$ cat config.mk
export PLATFORM = ihp-sg13g2
export DESIGN_NAME = shifter_rotator_32
export DESIGN_NICKNAME = d
export VERILOG_FILES = /design/src/rtl/shifter_rotator_32.sv
export SDC_FILE = /design/constraint.sdc
export NUM_CORES = 1
export LEC_CHECK = 0
export BUFFER_PORTS_ARGS = -buffer_cell sg13g2_buf_4
export CAP_MARGIN = 20
export CORE_MARGIN = 24
export CORE_UTILIZATION = 62
export CTS_BUF_LIST = sg13g2_buf_4 sg13g2_buf_8 sg13g2_buf_16
export DETAILED_ROUTE_END_ITERATION = 10
export PLACE_DENSITY_LB_ADDON = 0.2
export SKIP_LAST_GASP = 1
export SLEW_MARGIN = 30
export SYNTH_ARGS = -nofsm -noshare
export SYNTH_HDL_FRONTEND = slang
export SYNTH_SLANG_ARGS = --single-unit
$ cat constraint.sdc
create_clock -name clk -period 3.2 [get_ports clk]
set_input_delay 0.64 -clock clk [delete_from_list [all_inputs] [get_ports clk]]
set_output_delay 0.64 -clock clk [all_outputs]
set_load 0.1 [all_outputs]
$ cat src/rtl/shifter_rotator_32.sv
// shifter_rotator_32
//   Registered 32-bit shift/rotate unit for the execute stage. A five-stage
//   barrel network shifts or rotates operand `a` by `bits`. The result is
//   captured in an output register, so it appears one clock after the inputs
//   are sampled.
//
// Ports
//   clk    in   system clock, rising edge
//   rst_n  in   asynchronous active-low reset; clears out
//   a      in   [WIDTH-1:0] operand
//   op     in   [1:0] 00 srl, 01 sll, 10 ror, 11 rol
//   bits   in   [SHAMT_W-1:0] shift/rotate amount
//   out    out  [WIDTH-1:0] registered result
module shifter_rotator_32 #(
  parameter int WIDTH   = 32,
  parameter int SHAMT_W = 5
) (
  input  logic               clk,
  input  logic               rst_n,
  input  logic [WIDTH-1:0]   a,
  input  logic [1:0]         op,
  input  logic [SHAMT_W-1:0] bits,
  output logic [WIDTH-1:0]   out
);

  localparam logic [1:0] OP_SRL = 2'b00;
  localparam logic [1:0] OP_SLL = 2'b01;
  localparam logic [1:0] OP_ROR = 2'b10;
  localparam logic [1:0] OP_ROL = 2'b11;

  // stg[0] is the operand. stg[k+1] is the output of the stage that moves
  // the data by 2^k positions.
  logic [SHAMT_W:0][WIDTH-1:0] stg;
  logic [WIDTH-1:0]            out_d;
  logic [WIDTH-1:0]            out_q;

  assign stg[0] = a;

  for (genvar k = 0; k < SHAMT_W; k++) begin : g_stage
    localparam int N = 1 << k;

    logic [WIDTH-1:0] srl_v;
    logic [WIDTH-1:0] sll_v;
    logic [WIDTH-1:0] moved;

    assign srl_v = stg[k] >> N;
    assign sll_v = stg[k] << N;

    // A rotate is the matching logical shift ORed with the bits that fall
    // off the far end, which are brought back in from the opposite side.
    always_comb begin
      moved = srl_v;
      case (op)
        OP_SRL:  moved = srl_v;
        OP_SLL:  moved = sll_v;
        OP_ROR:  moved = srl_v | (stg[k] << (WIDTH - N));
        OP_ROL:  moved = sll_v | (stg[k] >> (WIDTH - N));
        default: moved = srl_v;
      endcase
    end

    assign stg[k+1] = bits[k] ? moved : stg[k];
  end

  always_comb begin
    out_d = stg[SHAMT_W];
  end

  always_ff @(posedge clk or negedge rst_n) begin
    if (!rst_n) begin
      out_q <= '0;
    end else begin
      out_q <= out_d;
    end
  end

  assign out = out_q;

endmodule

**After elaboration in Yosys (flattened, before gate mapping)**

Index checks and enable logic that the tools add are counted.

- Register bits: 32
- Bits of input ports: 41
- Word-level logic and storage cells: 25

- Eq/ne operators: 3
- Multiplexer cells: 10
- Bitwise gates (word level): 9
- Reductions and logical operators: 2

Operator list:

| operator | count |
|---|---|
| case mux 32 bit (4 select lines) | 4 |
| 2-to-1 mux 32 bit | 5 |
| case mux 32 bit (3 select lines) | 1 |
| OR 24 x 32 -> 32 bit | 1 |
| OR 28 x 32 -> 32 bit | 1 |
| OR 30 x 32 -> 32 bit | 1 |
| OR 31 x 32 -> 32 bit | 1 |
| OR 32 x 1 -> 32 bit | 1 |
| OR 32 x 16 -> 32 bit | 1 |
| OR 32 x 2 -> 32 bit | 1 |
| OR 32 x 4 -> 32 bit | 1 |
| OR 32 x 8 -> 32 bit | 1 |
| equality test 2 bit, second input constant | 2 |
| equality test 2 x 1 -> 1 bit, second input constant | 1 |
| zero test 2 bit | 1 |
| OR reduction 2 bit | 1 |

**Longest topological paths before layout**

Gate-level depths: netlist of run 1.

- Word-level depth: 15
- Depth in mapped cells: 12

**Worst setup path after synthesis of run 1**

Ideal clock, no wire load.

- Kind: input port to flip-flop
- Start: in bits[0]
- End: reg out_q[0], in the netlist out[0]
- Library setup time: 119 ps
- Arrival: 1653 ps
- Setup slack: 1428 ps
- Cell stages on the path: 9
- Cell sequence: buf_8 > buf_8 > buf_4 > mux2_1 > a221oi_1 > nand3_1 > o21ai_1 > a221oi_1 > a21o_1

- Cells in the longest elaborated chain, start to end: 13

RTL lines:

| element | line | RTL |
|---|---|---|
| from (decl) | 22 | `input logic [SHAMT_W-1:0] bits,` |
| 2-to-1 mux 32 bit * | 62 | `assign stg[k+1] = bits[k] ? moved : stg[k];` |
| OR 32 x 2 -> 32 bit or OR 30 x 32 -> 32 bit (tied branches) | 57, 56 |  |
| case mux 32 bit (4 select lines) | 53 | `case (op)` |
| 2-to-1 mux 32 bit * | 62 |  |
| OR 32 x 4 -> 32 bit or OR 28 x 32 -> 32 bit (tied branches) | 57, 56 |  |
| case mux 32 bit (4 select lines) | 53 |  |
| 2-to-1 mux 32 bit * | 62 |  |
| OR 32 x 8 -> 32 bit or OR 24 x 32 -> 32 bit (tied branches) | 57, 56 |  |
| case mux 32 bit (4 select lines) | 53 |  |
| 2-to-1 mux 32 bit * | 62 |  |
| OR 32 x 16 -> 32 bit | 56, 57 |  |
| case mux 32 bit (3 select lines) | 53 |  |
| 2-to-1 mux 32 bit * | 62 |  |
| net out_d[0] | 34 | `logic [WIDTH-1:0] out_d;` |
| to (signal assigned) | 73 | `out_q <= out_d;` |
| to (decl) | 35 | `logic [WIDTH-1:0] out_q;` |

Mark *: on every way through the listed nets, which the timed path passes. The rest lies on a longest branch.

**Worst setup path after layout of run 1**

- Start: in op[0]
- End: reg out_q[0], in the netlist out[0]

- Cells in the longest elaborated chain, start to end: 15

RTL lines:

| element | line | RTL |
|---|---|---|
| from (decl) | 21 | `input logic [1:0] op,` |
| equality test 2 bit, or another cell as far along | 53 |  |
| case mux 32 bit (4 select lines) | 53 |  |
| 2-to-1 mux 32 bit | 62 |  |
| OR 32 x 2 -> 32 bit or OR 30 x 32 -> 32 bit (tied branches) | 57, 56 |  |
| case mux 32 bit (4 select lines) | 53 |  |
| 2-to-1 mux 32 bit | 62 |  |
| OR 32 x 4 -> 32 bit or OR 28 x 32 -> 32 bit (tied branches) | 57, 56 |  |
| case mux 32 bit (4 select lines) | 53 |  |
| 2-to-1 mux 32 bit | 62 |  |
| OR 32 x 8 -> 32 bit or OR 24 x 32 -> 32 bit (tied branches) | 57, 56 |  |
| case mux 32 bit (4 select lines) | 53 |  |
| 2-to-1 mux 32 bit | 62 |  |
| OR 32 x 16 -> 32 bit | 56, 57 |  |
| case mux 32 bit (3 select lines) | 53 |  |
| 2-to-1 mux 32 bit * | 62 |  |
| net out_d[0] | 34 |  |

Marks and branches as above.

==> results.py, run 1 <==
metrics = {
    "run_status": {
        "outcome": "complete, no violations",
    },
    "routing": {
        "vias": 6946,
        "wl_per_cell_um": 32.5,
        "via_per_inst": 7.88,
        "first_iter_violations": 961,
        "ant_nets": 0,
        "drtPass1Iterations": 5,
        "wl_um": 28700,
        "drc": 0,
    },
    "power_and_ir_drop": {
        "intPower_mw": 0.975,
        "peakVddDrop_mv": 1.30,
        "p_sw_mw": 0.637,
        "p_leak_nw": 386,
        "power.share.clock": 0.113,
        "power_frac_comb": 0.507,
        "p_sw_frac": 0.395,
        "power_density_mw_per_mm2": 150,
        "p_seq_frac": 0.380,
        "total_power_mw": 1.61,
    },
    "placed_design": {
        "hpwl_um": 24000,
        "place_congestion": 0.672,
        "dp_slack_ns": 0.700,
        "place_area_mm2": 0.0107,
        "numPortBuffers": 72,
        "dpl.cell_count": 873,
    },
    "floorplanning": {
        "core_area_mm2": 0.0160,
        "nWellTaps": 0,
        "num_rows": 33,
        "fp.dieW_um": 176,
        "initial_core_util": 0.639,
        "die_y_um": 176,
        "fp.dieArea_mm2": 0.0311,
        "num_io_pins": 73,
    },
    "cts": {
        "clkSinkCount": 32,
        "post_cts_resized": 0,
        "cts_buffers": 9,
        "clock_path_buffers": 2,
        "hold_buffers": 0,
        "clk_pin_slew_ns": 0.03,
        "cts_root_buffer": "buf_4",
        "postCtsSetupRepairBufs": 0,
        "tritoncts": "built",
        "htreeDepth": 3,
    },
    "logic_synthesis": {
        "synth-xor-area-share": 0,
        "ys_types": 32,
        "synth-compound-area-share": 0.313,
        "yosys.area_share.simple": 0.201,
        "ys_seq_area_frac": 0.154,
        "syn_inst": 818,
        "muxShareOfSynthArea": 0.196,
        "yosys_register_bits": 32,
        "synth_ff_type": "dfrbpq_1",
        "netlist_area_mm2": 0.0102,
        "synth_comb_area_leader": "compound AO/OA/AOI/OAI gates",
        "syn-num-nets": 859,
        "yosysWarnings": 1,
        "syn_avg_cell_area_um2": 12.5,
    },
    "grt": {
        "antenna_found_initial": 0,
        "grt_use_total": 0.122,
        "gr-total-overflow": 0,
        "grt_pass1_vias": 6533,
        "grt_pass1_wl_um": 44400,
        "grt_max_degree": 9,
    },
    "critical_path": {
        "max_stage_delay_ns": 0.36,
        "cpMostUsedCell": "buf_1",
        "cp.arrival_ns": 2.48,
        "cp-start-kind": "input pin",
        "required_ns": 3.29,
        "cp_max_fo": 8,
        "crit_buf_inv": 3,
        "path_cells": "buf_4 > buf_1 > buf_1 > nand2b_1 > nor2_1 > a21oi_1 > a221oi_1 > and2_1 > a21o_1",
        "critPathTopFamily": "simple AND/OR/NAND/NOR gates",
        "endpoint_kind": "flip-flop",
        "criticalPathCategory": "in2reg",
        "worst_path_max_delay_cell": "nor2_1",
    },
    "cells_and_area": {
        "post-route-util": 0.674,
        "seq_area_mm2": 0.00157,
        "fill_cells": 851,
        "nets": 925,
        "multi_input_area_mm2": 0.00724,
        "largest_register_ffs": 32,
        "final_common_cell": "o21ai_1",
        "instances_no_fill": 882,
        "final_cell_mix": "o21ai_1 (136), mux2_1 (106), buf_1 (99)",
        "area_growth_syn_to_layout_pct": 5.62,
        "fin_area_mm2": 0.0108,
        "drive_gt1_frac": 0.0986,
        "diodes": 0,
    },
    "timing": {
        "maxSlewViolCount": 0,
        "hold_violations": 0,
        "finalSetupViolations": 0,
        "tightest_slew_ns": 0.555,
        "fanout_violations": 0,
        "period_share": 0.745,
        "fmax_mhz": 419,
        "hold_slack_ns": 0.631,
        "rsz0062_at_grt": "no",
        "relSlewSlack": 0.779,
        "period_minus_slack_ns": 2.39,
        "finalSetupTns_ns": 0,
        "layout_setup_ws_ns": 0.814,
    },
    "run": {
        "drv_cap": 0,
    },
    "worst_hold_path": {
        "hp-class": "in2async",
    },
}
-- power groups by stage --
| stage | Combinational, mW | Sequential [mW] | Clock [mW] |
|---|---|---|---|
| after global placement | 0.787 | 0.618 | 0 |
| after detailed placement | 0.799 | 0.618 | 0 |
| after floorplan | 0.417 | 0.805 | 0 |
| final | 0.818 | 0.613 | 0.182 |
| after CTS | 0.801 | 0.614 | 0.187 |
| after global routing | 0.864 | 0.616 | 0.205 |
-- worst paths after layout --
kind | start | to | slack (ns) | cells after the start
setup / recovery | op[0] | out[0]$_DFF_PN0_ | 0.81 | 9
max in group asynchronous | rst_n | out[9]$_DFF_PN0_ | 1.91 | 4
min in group clk | bits[4] | out[29]$_DFF_PN0_ | 0.63 | 2
hold / removal | rst_n | out[14]$_DFF_PN0_ | 0.63 | 1
-- cells in the mapped netlist, drive strengths merged, types with 19 or more instances --
cell type	count	share of area
o21ai	136	0.12
buf	116	0.13
a21oi	52	0.046
or2	21	0.019
a221oi	32	0.046
nand2b	19	0.017
and2	26	0.023
nand3	27	0.024
a22oi	79	0.084
nor2	40	0.029
dfrbpq	32	0.15
mux2	106	0.19
nand2	62	0.044
-- final cells by class --
class / instances / area share
Timing Repair Buffer: 171 / 0.164
Sequential cell: 32 / 0.145
Inverter: 12 / 0.00740
Clock buffer: 9 / 0.0121
Multi-Input combinational cell: 658 / 0.672
-- logic make-up after synthesis --
family          Yosys count
simple gates            238
buf+inv                 128
mux                     108
compound gates          312
flops                    32
-- layer usage --
layer	global-route usage	part of all wire	vias up	wire, um
Metal2	0.291	0.40	3144	11600
Metal5	0	0.0083	-	239
Metal1	-	-	3143	-
Metal4	0.0187	0.14	40	4050
Metal3	0.192	0.45	619	12800
Note: power is estimated with default switching activity, not from simulation.
==> run 2, diff against run 1 <==
--- a/config.mk
+++ b/config.mk
@@ -8,7 +8,7 @@
 export BUFFER_PORTS_ARGS = -buffer_cell sg13g2_buf_4
 export CAP_MARGIN = 20
 export CORE_MARGIN = 24
-export CORE_UTILIZATION = 62
+export CORE_UTILIZATION = 57
 export CTS_BUF_LIST = sg13g2_buf_4 sg13g2_buf_8 sg13g2_buf_16
 export DETAILED_ROUTE_END_ITERATION = 10
 export PLACE_DENSITY_LB_ADDON = 0.2
==> constraint.sdc (replaced) <==
create_clock -name clk -period 2.1 [get_ports clk]
set_input_delay 0.42 -clock clk [delete_from_list [all_inputs] [get_ports clk]]
set_output_delay 0.42 -clock clk [all_outputs]
set_load 0.1 [all_outputs]
==> results.py, run 2 (synthesis results as in run 1) <==
metrics = {
    "cells_and_area": {
        "fill_cells": 922,
        "diodes": 0,
        "area_growth_syn_to_layout_pct": 10.2,
        "fin_area_mm2": 0.0113,
        "seq_area_mm2": 0.00157,
        "final_cell_mix": "o21ai_1 (136), buf_1 (126), mux2_1 (106)",
        "largest_register_ffs": 32,
        "final_common_cell": "o21ai_1",
        "multi_input_area_mm2": 0.00724,
        "drive_gt1_frac": 0.117,
        "nets": 974,
    },
    "critical_path": {
        "endpoint_kind": "flip-flop",
        "max_stage_delay_ns": 0.29,
        "cp-start-kind": "input pin",
        "criticalPathCategory": "in2reg",
        "cp.arrival_ns": 2.07,
        "cpMostUsedCell": "o21ai_1",
        "cp_max_fo": 8,
        "path_cells": "buf_4 > buf_8 > buf_1 > buf_1 > mux2_1 > a22oi_1 > o21ai_1 > a22oi_1 > nand2_1 > o21ai_1 > o21ai_1",
        "critPathLaunch": "bits[0]",
        "worst_path_max_delay_cell": "o21ai_1",
        "required_ns": 2.19,
    },
    "cts": {
        "post_cts_resized": 0,
        "clock_path_buffers": 2,
        "tritoncts": "built",
        "clk_pin_slew_ns": 0.04,
        "hold_buffers": 0,
        "cts_buffers": 9,
        "postCtsSetupRepairBufs": 0,
        "htreeDepth": 3,
        "clkSinkCount": 32,
        "cts_root_buffer": "buf_4",
    },
    "routing": {
        "wl_um": 30400,
        "ant_nets": 0,
        "vias": 7212,
        "via_per_inst": 7.75,
        "wl_per_cell_um": 32.6,
        "first_iter_violations": 873,
        "drc": 0,
        "drtPass1Iterations": 5,
    },
    "floorplanning": {
        "nWellTaps": 0,
        "num_io_pins": 73,
        "die_y_um": 182,
        "fp.dieW_um": 182,
        "core_area_mm2": 0.0171,
        "num_rows": 34,
        "fp.dieArea_mm2": 0.0331,
        "initial_core_util": 0.595,
    },
    "grt": {
        "grt_pass1_wl_um": 47000,
        "grt_pass1_vias": 6856,
        "grt_max_degree": 9,
        "antenna_found_initial": 0,
        "gr-total-overflow": 0,
        "grt_use_total": 0.121,
    },
    "timing": {
        "rsz0062_at_grt": "no",
        "fmax_mhz": 504,
        "finalSetupViolations": 0,
        "period_share": 0.945,
        "tightest_slew_ns": 0.569,
        "fanout_violations": 0,
        "period_minus_slack_ns": 1.98,
        "relSlewSlack": 0.773,
        "finalSetupTns_ns": 0,
        "hold_violations": 0,
        "maxSlewViolCount": 0,
        "layout_setup_ws_ns": 0.115,
    },
    "power_and_ir_drop": {
        "total_power_mw": 2.51,
        "peakVddDrop_mv": 1.86,
        "p_leak_nw": 434,
        "power_density_mw_per_mm2": 223,
    },
    "worst_hold_path": {
        "hp-class": "in2async",
    },
    "run_status": {
        "outcome": "complete, no violations",
    },
    "placed_design": {
        "place_congestion": 0.635,
        "numPortBuffers": 72,
        "place_area_mm2": 0.0111,
        "hpwl_um": 25500,
        "dp_slack_ns": -0.0355,
    },
    "run": {
        "drv_cap": 0,
    },
}
## run 2: cell types whose count changed in the layout (fill, tap and decap cells not counted)
cell,before,now
buf_1,99,126
buf_2,0,15
buf_4,81,84
buf_8,0,4
## run 2: metal layers
layer	wire, um	share of wire	track usage	up-vias
Metal1	-	-	-	3245
Metal2	13100	0.43	0.294	3342
Metal3	13200	0.43	0.182	581
Metal4	3760	0.12	0.0206	44
Metal5	332	0.011	0.00106	-
## run 2: stage by stage
step                      utilization  std cells  hold slack (ns)
after floorplan                     -        818            0.517
after global placement          0.648        921            0.631
after detailed placement        0.649        922            0.631
after CTS                       0.656        931            0.411
after global routing            0.656        931            0.397
final                           0.656        931            0.416
## run 2: power breakdown
| group | switching [mW] | total (mW) | internal [mW] |
|---|---|---|---|
| Combinational | 0.857 | 1.30 | 0.438 |
| Clock | 0.127 | 0.283 | 0.156 |
| Sequential | 0.0152 | 0.935 | 0.920 |
## run 2: final timing paths
path                                endpoint  slack [ns]  depth (start not counted)
min                        out[15]$_DFF_PN0_        0.42                          1
max in group asynchronous  out[14]$_DFF_PN0_        1.26                          3
max                        out[29]$_DFF_PN0_        0.12                         11
min in group clk           out[28]$_DFF_PN0_        0.46                          4
## run 2: cell type report
type / instances / area share
repair buffers: 220 / 0.198
clock buffers: 9 / 0.0116
inverters: 12 / 0.00709
multi-input cells: 658 / 0.644
flip-flops and latches: 32 / 0.139
## run 2: critical path, delay by kind of cell
family          cells  cell delay [ns]
compound gates      5             0.80
buf+inv             4             0.56
mux                 1             0.20
simple gates        1             0.09
